<file path="config.mk">
export PLATFORM = asap7
export DESIGN_NAME = mm_bus_arbiter
export DESIGN_NICKNAME = d
export VERILOG_FILES = /design/src/rtl/mm_bus_pkg.sv /design/src/rtl/mm_arb_pick.sv /design/src/rtl/mm_bus_arbiter.sv
export SDC_FILE = /design/constraint.sdc
export NUM_CORES = 1
export LEC_CHECK = 0
export BUFFER_PORTS_ARGS = -buffer_cell BUFx2_ASAP7_75t_R
export CAP_MARGIN = 15
export CORE_MARGIN = 3
export CORE_UTILIZATION = 50
export CORNER = TC
export DETAILED_ROUTE_END_ITERATION = 16
export PLACE_DENSITY = 0.8
export RECOVER_POWER = 100
export SYNTH_ARGS = -nofsm -noshare
export SYNTH_HDL_FRONTEND = slang
export SYNTH_SLANG_ARGS = --single-unit
</file>
<file path="constraint.sdc">
# times in ps, capacitances in fF
create_clock -name clk_sys_i -period 380 [get_ports clk_sys_i]
set_clock_uncertainty 15 [all_clocks]
set_input_delay 57 -clock clk_sys_i [delete_from_list [all_inputs] [get_ports clk_sys_i]]
set_output_delay 57 -clock clk_sys_i [all_outputs]
set_load 5 [all_outputs]
</file>
<file path="src/rtl/mm_bus_pkg.sv">
// Shared types and constants for the memory-mapped bus arbiter.
// Holds default bus widths, the arbiter state encoding and owner encodings.
package mm_bus_pkg;

    localparam int MM_ADDR_WIDTH_DEF = 8;
    localparam int MM_DATA_WIDTH_DEF = 16;
    localparam int LOCK_CNT_WIDTH    = 8;

    typedef enum logic [1:0] {
        ST_IDLE   = 2'b00,
        ST_ACCESS = 2'b01,
        ST_ACK    = 2'b10
    } arb_state_e;

    typedef enum logic {
        OWNER_M0 = 1'b0,
        OWNER_M1 = 1'b1
    } owner_e;

    localparam logic [1:0] GRANT_NONE = 2'b00;
    localparam logic [1:0] GRANT_M0   = 2'b01;
    localparam logic [1:0] GRANT_M1   = 2'b10;

    function automatic logic [1:0] owner_onehot(input owner_e owner);
        return (owner == OWNER_M1) ? GRANT_M1 : GRANT_M0;
    endfunction

endpackage

</file>
<file path="src/rtl/mm_arb_pick.sv">
// Combinational 2-way selector: round-robin on ties, or fixed M0 priority
// when MM_ARB_FIXED_PRIO_EN is defined. A held lock restricts the pick to last_owner.
module mm_arb_pick
    import mm_bus_pkg::*;
(
    input  logic [1:0] req_i,
    input  owner_e     last_owner_i,
    input  logic       lock_active_i,
    output logic [1:0] pick_o
);

    // NOTE: pick_o gets a default before any branch so no path leaves it unassigned (no latch).
    always_comb begin
        pick_o = GRANT_NONE;
        if (lock_active_i) begin
            pick_o = req_i & owner_onehot(last_owner_i);
        end else if (req_i == 2'b11) begin
`ifdef MM_ARB_FIXED_PRIO_EN
            pick_o = GRANT_M0;
`else
            pick_o = (last_owner_i == OWNER_M0) ? GRANT_M1 : GRANT_M0;
`endif
        end else begin
            pick_o = req_i;
        end
    end

endmodule

</file>
<file path="src/rtl/mm_bus_arbiter.sv">
// Two-master arbiter for the shared memory-mapped slave bus: IDLE -> ACCESS -> ACK,
// one write strobe per write, optional bus lock. Tie policy set by MM_ARB_FIXED_PRIO_EN.
module mm_bus_arbiter
    import mm_bus_pkg::*;
#(
    parameter int MM_ADDR_WIDTH = MM_ADDR_WIDTH_DEF,
    parameter int MM_DATA_WIDTH = MM_DATA_WIDTH_DEF,
    parameter int LOCK_MAX      = 16
) (
    input  logic                     clk_sys_i,
    input  logic                     rst_n_i,

    input  logic                     m0_req_i,
    input  logic                     m0_lock_i,
    input  logic [MM_ADDR_WIDTH-1:0] m0_addr_i,
    input  logic [MM_DATA_WIDTH-1:0] m0_wdata_i,
    input  logic                     m0_we_i,
    output logic [MM_DATA_WIDTH-1:0] m0_rdata_o,
    output logic                     m0_ack_o,

    input  logic                     m1_req_i,
    input  logic                     m1_lock_i,
    input  logic [MM_ADDR_WIDTH-1:0] m1_addr_i,
    input  logic [MM_DATA_WIDTH-1:0] m1_wdata_i,
    input  logic                     m1_we_i,
    output logic [MM_DATA_WIDTH-1:0] m1_rdata_o,
    output logic                     m1_ack_o,

    output logic [MM_ADDR_WIDTH-1:0] mm_m_addr_o,
    output logic [MM_DATA_WIDTH-1:0] mm_m_wdata_o,
    output logic                     mm_m_we_o,
    input  logic [MM_DATA_WIDTH-1:0] mm_m_rdata_i,
    output logic [1:0]               grant_o
);

    localparam logic [LOCK_CNT_WIDTH-1:0] LOCK_LAST = LOCK_CNT_WIDTH'(LOCK_MAX - 1);

    arb_state_e                state_q, state_d;
    owner_e                    owner_q, owner_d;
    owner_e                    last_owner_q, last_owner_d;
    logic                      lock_active_q, lock_active_d;
    logic [LOCK_CNT_WIDTH-1:0] lock_cnt_q, lock_cnt_d;
    logic [1:0]                grant_q, grant_d;
    logic [MM_ADDR_WIDTH-1:0]  addr_q, addr_d;
    logic [MM_DATA_WIDTH-1:0]  wdata_q, wdata_d;
    logic                      we_q, we_d;
    logic [MM_DATA_WIDTH-1:0]  m0_rdata_q, m0_rdata_d;
    logic [MM_DATA_WIDTH-1:0]  m1_rdata_q, m1_rdata_d;
    logic                      m0_ack_q, m0_ack_d;
    logic                      m1_ack_q, m1_ack_d;

    logic       last_lock_in;
    logic       owner_lock_in;
    logic       lock_eff;
    logic [1:0] pick;

    assign last_lock_in  = (last_owner_q == OWNER_M1) ? m1_lock_i : m0_lock_i;
    assign owner_lock_in = (owner_q == OWNER_M1) ? m1_lock_i : m0_lock_i;
    // The lock holder releases immediately in IDLE by dropping lock_i.
    assign lock_eff      = lock_active_q & last_lock_in;

    mm_arb_pick u_pick (
        .req_i         ({m1_req_i, m0_req_i}),
        .last_owner_i  (last_owner_q),
        .lock_active_i (lock_eff),
        .pick_o        (pick)
    );

    always_comb begin
        state_d       = state_q;
        owner_d       = owner_q;
        last_owner_d  = last_owner_q;
        lock_active_d = lock_active_q;
        lock_cnt_d    = lock_cnt_q;
        grant_d       = grant_q;
        addr_d        = addr_q;
        wdata_d       = wdata_q;
        we_d          = 1'b0;
        m0_rdata_d    = m0_rdata_q;
        m1_rdata_d    = m1_rdata_q;
        m0_ack_d      = 1'b0;
        m1_ack_d      = 1'b0;

        case (state_q)
            ST_IDLE: begin
                if (lock_active_q && !last_lock_in) begin
                    lock_active_d = 1'b0;
                    lock_cnt_d    = '0;
                end
                if (pick != GRANT_NONE) begin
                    owner_d = pick[1] ? OWNER_M1 : OWNER_M0;
                    grant_d = pick;
                    addr_d  = pick[1] ? m1_addr_i  : m0_addr_i;
                    wdata_d = pick[1] ? m1_wdata_i : m0_wdata_i;
                    we_d    = pick[1] ? m1_we_i    : m0_we_i;
                    state_d = ST_ACCESS;
                end
            end

            ST_ACCESS: begin
                if (!we_q) begin
                    if (owner_q == OWNER_M1) m1_rdata_d = mm_m_rdata_i;
                    else                     m0_rdata_d = mm_m_rdata_i;
                end
                if (owner_q == OWNER_M1) m1_ack_d = 1'b1;
                else                     m0_ack_d = 1'b1;
                state_d = ST_ACK;
            end

            ST_ACK: begin
                last_owner_d = owner_q;
                grant_d      = GRANT_NONE;
                // Reaching the cap forces a release so the other master gets a turn.
                if (owner_lock_in && (lock_cnt_q < LOCK_LAST)) begin
                    lock_active_d = 1'b1;
                    lock_cnt_d    = lock_cnt_q + LOCK_CNT_WIDTH'(1);
                end else begin
                    lock_active_d = 1'b0;
                    lock_cnt_d    = '0;
                end
                state_d = ST_IDLE;
            end

            default: begin
                state_d = ST_IDLE;
                grant_d = GRANT_NONE;
            end
        endcase
    end

    // NOTE: state registers use non-blocking assignments so every flop samples pre-edge values.
    always_ff @(posedge clk_sys_i) begin
        if (!rst_n_i) begin
            state_q       <= ST_IDLE;
            owner_q       <= OWNER_M0;
            last_owner_q  <= OWNER_M1;
            lock_active_q <= 1'b0;
            lock_cnt_q    <= '0;
            grant_q       <= GRANT_NONE;
            addr_q        <= '0;
            wdata_q       <= '0;
            we_q          <= 1'b0;
            m0_rdata_q    <= '0;
            m1_rdata_q    <= '0;
            m0_ack_q      <= 1'b0;
            m1_ack_q      <= 1'b0;
        end else begin
            state_q       <= state_d;
            owner_q       <= owner_d;
            last_owner_q  <= last_owner_d;
            lock_active_q <= lock_active_d;
            lock_cnt_q    <= lock_cnt_d;
            grant_q       <= grant_d;
            addr_q        <= addr_d;
            wdata_q       <= wdata_d;
            we_q          <= we_d;
            m0_rdata_q    <= m0_rdata_d;
            m1_rdata_q    <= m1_rdata_d;
            m0_ack_q      <= m0_ack_d;
            m1_ack_q      <= m1_ack_d;
        end
    end

    assign mm_m_addr_o  = addr_q;
    assign mm_m_wdata_o = wdata_q;
    assign mm_m_we_o    = we_q;
    assign grant_o      = grant_q;
    assign m0_rdata_o   = m0_rdata_q;
    assign m1_rdata_o   = m1_rdata_q;
    assign m0_ack_o     = m0_ack_q;
    assign m1_ack_o     = m1_ack_q;

endmodule
</file>
Yosys cells after proc, flatten, opt, wreduce, memory -nomap -nowiden
Index checks and enable logic that the tools add are counted.

storage, ports and cells
  RAM bits = 0
  latch bits = 0
  bits in read-only memories = 0
  register bits = 74
  memories = 0
  output and inout port bits = 61
  word-level logic and storage cells = 60

operators by class
  $add $sub $neg = 1
  multiplexer cells = 22
  $lt $le $gt $ge = 1
  eq/ne operators = 5
  div/mod/pow operators = 0
  shift operators = 0
  reductions and logical operators = 13
  multiply operators = 0
  bitwise logic cells = 5

operators by type and width
  cell                   count
  $mux W8                3
  $mux W16               1
  $pmux W8 S2            1
  $mux W2                6
  $reduce_and A3 Y1      3
  $add A8 B1 Y8 const B  1
  $lt A8 B4 Y1 const B   1
  $mux W1                8
  $pmux W2 S2            2
  $reduce_and A2 Y1      4
  $eq A2 B2 Y1 const B   2
  $ne A2 B2 Y1 const B   2
  $reduce_bool A2 Y1     2
  $not A1 Y1             3
  $and A2 B2 Y2          1
  $eq A2 B1 Y1 const B   1
  $logic_and A1 B1 Y1    2
  $logic_not A2 Y1       1
  $pmux W1 S2            1
  $and A1 B1 Y1          1
  $logic_not A1 Y1       1

Longest topological paths before layout
Gate-level depths: netlist (run 1).

  depth after elaboration = 6
  mapped depth = 7

Cells and area by module
A second synthesis (run 1) with hierarchy kept.

second synthesis, totals
  cells, all modules = 384
  area total of the unflattened synthesis = 47.764 um^2

by module, submodules not included
  module          instances  area an instance (um^2)  cells an instance  sequential area each (um^2)
  mm_bus_arbiter  1          47.152                   377                20.412
  mm_arb_pick     1          0.612                    7                  0.000

Worst setup path after synthesis (run 1)
Ideal clock, no wire load.

  path type = reg-to-reg
  from = register last_owner_q
  to = register we_q (netlist: mm_m_we_o)
  clock period less this slack = 301.9 ps
  stages on the path, launching flop included = 8
  data arrival time = 266.8 ps
  data required time = 344.9 ps
  path slack = 78.1 ps
  cell sequence = DFFHQNx1 INVx2 OA211x2 BUFx6f OR3x2 NAND2x2 BUFx6f AND3x2

on the way
  word-level cells in the longest chain between the ends = 5
  elaborated cells on any way between the ends = 10
  those cells by class = mux (6); bitwise (2); reduce/logical (2)

RTL lines
  what                                RTL line               RTL
  from (decl)                         mm_bus_arbiter.sv:40   owner_e last_owner_q, last_owner_d;
  from (signal assigned)              mm_bus_arbiter.sv:150  last_owner_q <= last_owner_d;
  $mux W2 (tied with other cells)     mm_arb_pick.sv:21      pick_o = (last_owner_i == OWNER_M0) ? GRANT_M1 : GRANT_M0;
  $mux W2 (tied with other cells)     mm_arb_pick.sv:17      end else if (req_i == 2'b11) begin
  $mux W2 (*)                         mm_arb_pick.sv:15      if (lock_active_i) begin
  $reduce_bool A2 Y1                  mm_bus_arbiter.sv:90   if (pick != GRANT_NONE) begin
  $reduce_and A3 Y1 (no source line)  --
  to (signal assigned)                mm_bus_arbiter.sv:156  we_q <= we_d;
  to (decl)                           mm_bus_arbiter.sv:46   logic we_q, we_d;

Every way passes the cells marked *; elsewhere a longest branch is shown, timed or not.
A chain may end at the register's enable or synchronous reset.

Worst setup path after layout (run 1)
  from = register last_owner_q
  to = register addr_q[6] (netlist: mm_m_addr_o[6])

on the way
  word-level cells in the longest chain between the ends = 5
  elaborated cells on any way between the ends = 10
  those cells by class = mux (6); bitwise (2); reduce/logical (2)

RTL lines
  what                                RTL line               RTL
  $mux W2 (tied with other cells)     mm_arb_pick.sv:21
  $mux W2 (tied with other cells)     mm_arb_pick.sv:17
  $mux W2 (*)                         mm_arb_pick.sv:15
  $reduce_bool A2 Y1                  mm_bus_arbiter.sv:90
  $reduce_and A2 Y1 (no source line)  --
  to (signal assigned)                mm_bus_arbiter.sv:154  addr_q <= addr_d;
  to (decl)                           mm_bus_arbiter.sv:44   logic [MM_ADDR_WIDTH-1:0] addr_q, addr_d;

Marks and branches as above.

==> impl_results.md, run 1 <==
* Final Util at 0.6629
* Cell Rows at 35
* Largest fanout on the critical path at 15
* Slowest library cell on the worst path: DFFHQNx1
* DRC Markers at 0
* Placed Area at between 50 and 60 um^2
* CTS Buf Count at 9
* Drt wl/cell at 2.250 um
* Unique cell type count in the Yosys netlist at 23
* Sw Pwr at just under 200 uW
* Largest net degree at the start of global routing at 42
* Leak pwr at roughly 53 nW
* Syn nets at approximately 450
* Final Cycle Share at 0.8424
* Peak supply drop at ~3.6 mV
* Gate power share at 0.313
* CP Depth at 6
* I/O pin cnt at approximately 130
* Maxcap violations at 0
* Die area at about 250 um^2
* GPL Wtd Cong at around 0.54
* Num Clock Sinks at 70
* Total negative slack at 0 ps
* CP delay by family, top: simple AND/OR/NAND/NOR gates
* GRT overflow at 0
* Drt first pass iters at 4
* Register area share after synthesis at 0.4152
* Global-route wire length before repair at between 1500 and 2000 um
* Switching Fraction at 0.3357
* H-tree levels at 3
* Mapped Cells at 380
* Area Overhead vs Synth at 25.92%
* Hold Vio Cnt, Final at 0
* Detailed-route wire length at between 1000 and 1500 um
* Max Root-Sink Buffers at 2
* Global Route Usage Sum at 0.06130
* Critical Path RT at between 400 and 500 ps
* Delay of the slowest cell on the worst path at roughly 69 ps
* Clock power share at 0.241
* FF+latch count, synth at 70
* Worst path cell trace: INVx1 -> OA211x2 -> OR3x2 -> NAND2x2 -> BUFx2 -> AOI211x1
* Critical path endpoint category: flop
* Worst skew pair latency at roughly 63 ps
* Vias in the first global route at between 3000 and 4000
* Netlist Area Pre-Place at 49.16 um^2
* Slew Limit Fails at 0
* Design Power at between 500 and 600 uW
* Status: completed
* Post-CTS setup buffers at 0
* Setup CP Type: reg2reg
* Starting Density at 0.5265
* Post-route cell area at just over 60 um^2
* Setup violations, final at 0
* Die Width at ~16 um
* Die Span Y at ~16 um
* Startpoint types: flop
* Pwr Density at around 9300 nW/um^2
* Yosys warns at 1
* Core ar. at between 90 and 100 um^2
* Min Clock Period, post-route at between 300 and 400 ps
* Data arrival, critical path at about 360 ps
* Via count at about 4000
* Cell internal pwr at ~380 uW
* HP Class: in2reg
* CTS root buffer: BUFx2
* N_diodes at 0
* Post-DP HPWL at ~1100 um
* Proportion of layout cells with a drive suffix above 1 at 0.4837
* Worst r2r path cells at 6
* Clk pin slew, worst setup/hold paths at about 37 ps
* RSZ-0062 raised after global routing: no
* CP bufs+invs at 2
* Antenna-violating nets left at 0
* Min-Delay Path Depth at 3
* Total Nets Final at 590
* Register share of total power at 0.446
* IO buf count at roughly 130
* Rel. slew slack at 0.6300
* CTS tree: built
* Initial drt markers at just over 80
* Syn avg cell area at 0.1294 um^2
* Worst slew pin tran at between 100 and 150 ps
* Via-to-Cell Ratio at 6.683
* Fmax at between 3 and 4 GHz
==> tightest hold or removal path: stages <==
cell	delay [ps]
BUFx2	16
AOI21x1	11
AOI211x1	15
==> cell usage after synthesis (all sizes together) <==
cell type | n | share of area
DFFHQN | 70 | 0.42
NOR3 | 1 | 0.0033
AOI21 | 24 | 0.057
AO21 | 37 | 0.066
INV | 71 | 0.063
OR3 | 5 | 0.0092
AND2 | 8 | 0.014
NOR2 | 1 | 0.0018
OA21 | 27 | 0.056
AOI211 | 25 | 0.089
AND3 | 28 | 0.050
OA211 | 40 | 0.095
OAI21 | 5 | 0.012
AO31 | 1 | 0.0047
NAND2 | 5 | 0.010
BUF | 29 | 0.047
OR2 | 2 | 0.0036
AO32 | 1 | 0.0024
==> layer usage <==
| layer | part of all wire | wire length [um] | track usage |
|---|---|---|---|
| M7 | 0 | 0 | 0 |
| M6 | 0 | 0 | 0 |
| M5 | 0.058 | 78 | 0.02717 |
| M4 | 0.23 | 303 | 0.06555 |
| M3 | 0.39 | 525 | 0.09812 |
| M2 | 0.32 | 427 | 0.1163 |
==> sequential cells by signal (all words and copies together), names as in the netlist <==
name           count
m0_rdata_o        16
last_owner_q       1
m1_rdata_o        16
m0_ack_o           1
grant_o            2
mm_m_we_o          1
owner_q            1
lock_cnt_q         4
mm_m_addr_o        8
mm_m_wdata_o      16
state_q            2
m1_ack_o           1
lock_active_q      1
==> final cells by class <==
cell class,count,area [um^2]
clock buffer,13,1.298
clock inverter,3,0.2770
fill,484,31.48
inverter,71,3.106
multi-input combinational,210,23.30
sequential,70,20.41
tap,70,2.041
timing repair buffer,156,11.47
==> metrics by stage <==
| stage | setup WS (ps) | hold slack (ps) | std cells |
|---|---|---|---|
| after floorplan | 78.07 | 50.56 | 380 |
| after global placement | 85.02 | 53.83 | 565 |
| after detailed placement | 83.38 | 52.61 | 565 |
| after CTS | 75.22 | 0.3776 | 583 |
| after global routing | 47.55 | 0.3330 | 593 |
| final | 59.88 | 2.966 | 593 |
==> cells by family after synthesis <==
kind of cell	count (synthesis)	share of synthesized area
AO/OA/AOI/OAI	160	0.3817
flip-flops	70	0.4152
AND/OR/NAND/NOR	50	0.09223
buffers and inverters	100	0.1109
==> worst paths after layout <==
path / end / slack, ps / start
worst max-delay path: mm_m_addr_o[6] / 60 / last_owner_q
worst min-delay path: mm_m_wdata_o[6] / 3 / m1_wdata_i[6]
worst min register to register: lock_cnt_q[3] / 52 / lock_cnt_q[3]
worst max register to register: mm_m_addr_o[6] / 60 / last_owner_q
==> power by group through the flow <==
stage	clock, mW	combinational (mW)	sequential, mW
floorplan	0	0.137	0.266
global placement	0	0.179	0.267
detailed placement	0	0.181	0.267
CTS	0.140	0.182	0.257
global route	0.146	0.190	0.258
finish	0.139	0.180	0.257
==> timing repair <==
action                                  4_1_cts  5_1_grt
endpoints found under the hold margin         2       10
hold buffers                                  2       10
gates resized for setup                       0        0
endpoints found under the setup margin        0        0
==> placed cells by master (no fill, tap or decap), drive strengths merged <==
cell	synthesis	final
AND2	8	8
AND3	28	28
AO21	37	37
AO31	1	1
AO32	1	1
AOI21	24	24
AOI211	25	25
BUF	29	169
DFFHQN	70	70
INV	71	74
NAND2	5	5
NOR2	1	1
NOR3	1	1
OA21	27	27
OA211	40	40
OAI21	5	5
OR2	2	2
OR3	5	5
(Power assumes the default switching activity.)
==> run 2: changes to the inputs <==
--- a/config.mk
+++ b/config.mk
@@ -8,10 +8,10 @@
 export BUFFER_PORTS_ARGS = -buffer_cell BUFx2_ASAP7_75t_R
 export CAP_MARGIN = 15
 export CORE_MARGIN = 3
-export CORE_UTILIZATION = 50
+export CORE_UTILIZATION = 46
 export CORNER = TC
 export DETAILED_ROUTE_END_ITERATION = 16
-export PLACE_DENSITY = 0.8
+export PLACE_DENSITY = 0.77
 export RECOVER_POWER = 100
 export SYNTH_ARGS = -nofsm -noshare
 export SYNTH_HDL_FRONTEND = slang
==> constraint.sdc (replaced) <==
# times in ps, capacitances in fF
create_clock -name clk_sys_i -period 260 [get_ports clk_sys_i]
set_clock_uncertainty 15 [all_clocks]
set_input_delay 39 -clock clk_sys_i [delete_from_list [all_inputs] [get_ports clk_sys_i]]
set_output_delay 39 -clock clk_sys_i [all_outputs]
set_load 5 [all_outputs]
==> run 2 against run 1 <==
- the flow now finishes with violations (negative setup slack)
- clock power increased by 55%
- fmax increased by 20%
- worst setup slack got worse by 68 ps
- utilization increased by 2.2 points
- routed wire length increased by 14%
- highest routed layer unchanged
- first-iteration DRC count increased by 51%
- power increased by 56%
- largest power group unchanged
- cell area increased by 14%
==> impl_results.md, run 2 (synthesis gave the netlist of run 1 again) <==
* Design Power at 898.0 uW
* Cell Rows at 37
* Cell internal pwr at slightly above 600 uW
* Worst slew pin tran at 94.20 ps
* Leak pwr at 63.21 nW
* Proportion of layout cells with a drive suffix above 1 at 0.5730
* Worst Hold Path EP: mm_m_wdata_o[5]
* GRT overflow at 0
* Largest net degree at the start of global routing at 41
* Setup violations, final at 25
* RR Endpoint: mm_m_addr_o[0]
* Worst r2r path cells at 7
* Global Route Usage Sum at 0.06661
* Gate power share at 0.341
* Rel. slew slack at 0.7056
* Total Nets Final at 691
* Core ar. at between 100 and 150 um^2
* Num Clock Sinks at 70
* Setup CP Type: reg2reg
* Failing checks: negative setup slack
* Largest fanout on the critical path at 14
* Data arrival, critical path at between 200 and 300 ps
* Detailed-route wire length at between 1500 and 2000 um
* Min Clock Period, post-route at 267.8 ps
* Final Cycle Share at 1.030
* GR Layer Usage M4 at 0.06574
* Die Width at 16.34 um
* Most frequent cells in the layout: BUFx2, DFFHQNx1, INVx1, OA211x2, AO21x1
* Most Crowded Layer GR: M2
* Die area at roughly 270 um^2
* CTS Buf Count at 9
* Die Span Y at about 16 um
* Drt wl/cell at 2.184 um
* Register share of total power at 0.418
* DRC Markers at 0
* Maxcap violations at 0
* H-tree levels at 3
* Startpoint types: flop
* Final setup margin at -7.779 ps
* Clock power share at 0.241
* GR Util M2 at 0.1237
* Initial drt markers at between 100 and 150
* CTS root buffer: BUFx2
* HP Class: in2reg
* Drt first pass iters at 4
* Vias in the first global route at approximately 4200
* Via count at roughly 4500
* Fmax at approximately 3.7 GHz
* Via-to-Cell Ratio at 6.440
* Worst Min Path Start: m1_wdata_i[5]
* Reg2reg setup slack at -8 ps
* Pwr Density at between 10000 and 15000 nW/um^2
* Antenna-violating nets left at 0
* I/O pin cnt at roughly 130
* Worst skew pair latency at around 63 ps
* Commonest non-fill, non-tap cell in the layout: BUFx2
* Global-route wire length before repair at approximately 2300 um
* Peak supply drop at around 4.7 mV
* CP startpoint: last_owner_q
* RSZ-0062 raised after global routing: yes
* Sw Pwr at slightly below 300 uW
* Critical path endpoint category: flop
* Hold Vio Cnt, Final at 0
* IO buf count at between 100 and 150
* Status: finished, violations left
* Max Root-Sink Buffers at 2
* Total negative slack at -135.8 ps
* Critical Path RT at a little under 300 ps
* Post-DP HPWL at 1098 um
* Min-Delay Path Depth at 4
* Slew Limit Fails at 0
* Starting Density at 0.4771
* Reg-to-Reg Start: last_owner_q
* GPL Wtd Cong at between 0.5 and 0.6
* Switching Fraction at 0.3209
* Area Overhead vs Synth at 43.47%
* GRT M3 Usage at 0.1114
* CTS tree: built
* Clk pin slew, worst setup/hold paths at 33 ps
* N_diodes at 0
==> run 2: cell count changes in the layout (fill, tap and decap cells not counted), sizes merged <==
cell | before | now
BUF | 169 | 271
INV | 74 | 72
==> run 2: power by group through the flow <==
stage                     sequential [mW]  clock, mW  combinational [mW]
after floorplan                     0.388          0               0.201
after global placement              0.390          0               0.274
after detailed placement            0.390          0               0.277
after CTS                           0.376      0.218               0.301
after global routing                0.377      0.228               0.321
final                               0.376      0.216               0.306
==> run 2: layer usage <==
| layer | share of wire | vias to the layer above | wire [um] |
|---|---|---|---|
| M4 | 0.20 | 56 | 312 |
| M7 | 0 | - | 0 |
| M2 | 0.33 | 2331 | 495 |
| M5 | 0.060 | 0 | 92 |
| M6 | 0 | 0 | 0 |
| M3 | 0.41 | 320 | 622 |
| M1 | - | 1782 | - |
==> run 2: how the worst max path moves through the flow <==
stage,end,slack [ps],depth (start not counted)
global placement,mm_m_wdata_o[6],1,7
global route,mm_m_addr_o[3],-15,7
finish,mm_m_addr_o[0],-8,7
CTS,mm_m_addr_o[6],-6,7
detailed placement,mm_m_wdata_o[8],-3,7
floorplan,mm_m_we_o,-38,7
==> run 2: metrics by stage <==
| step | cell area, um^2 | utilization | worst slack [ps] | instances | hold slack, ps |
|---|---|---|---|---|---|
| floorplan | 49.21 | - | -37.67 | 380 | 38.42 |
| global placement | 61.48 | 0.5967 | 1.186 | 585 | 52.81 |
| detailed placement | 61.48 | 0.5967 | -2.762 | 585 | 52.44 |
| CTS | 68.91 | 0.6687 | -6.415 | 675 | 0.1930 |
| global route | 70.54 | 0.6846 | -14.88 | 697 | -0.5285 |
| finish | 70.54 | 0.6846 | -7.779 | 697 | 3.623 |
==> run 2: final cells by class <==
class | instances | area, um^2
fillers | 464 | 32.50
multi-input cells | 210 | 23.37
flip-flops and latches | 70 | 20.41
repair buffers | 257 | 19.80
inverters | 71 | 3.135
well taps | 74 | 2.158
clock buffers | 14 | 1.589
clock inverters | 1 | 0.07290
==> run 2: worst max-delay path: stages (launching register included) <==
cell and delay [ps]:
DFFHQNx1 69, BUFx3 28, NAND2x2 12, OAI21x1 17, OR3x2 46, BUFx6f 28, AND3x1 20, AOI211x1 14
==> run 2: timing repair <==
| action | 4_1_cts | 5_1_grt |
|---|---|---|
| setup buffers | 3 | 1 |
| pin swaps | 1 | 1 |
| resized for setup | 8 | 4 |
| hold buffers | 70 | 21 |
| endpoints found under the hold margin | 59 | 26 |
| gates cloned | 2 | 0 |
| setup endpoints to repair | 25 | 26 |
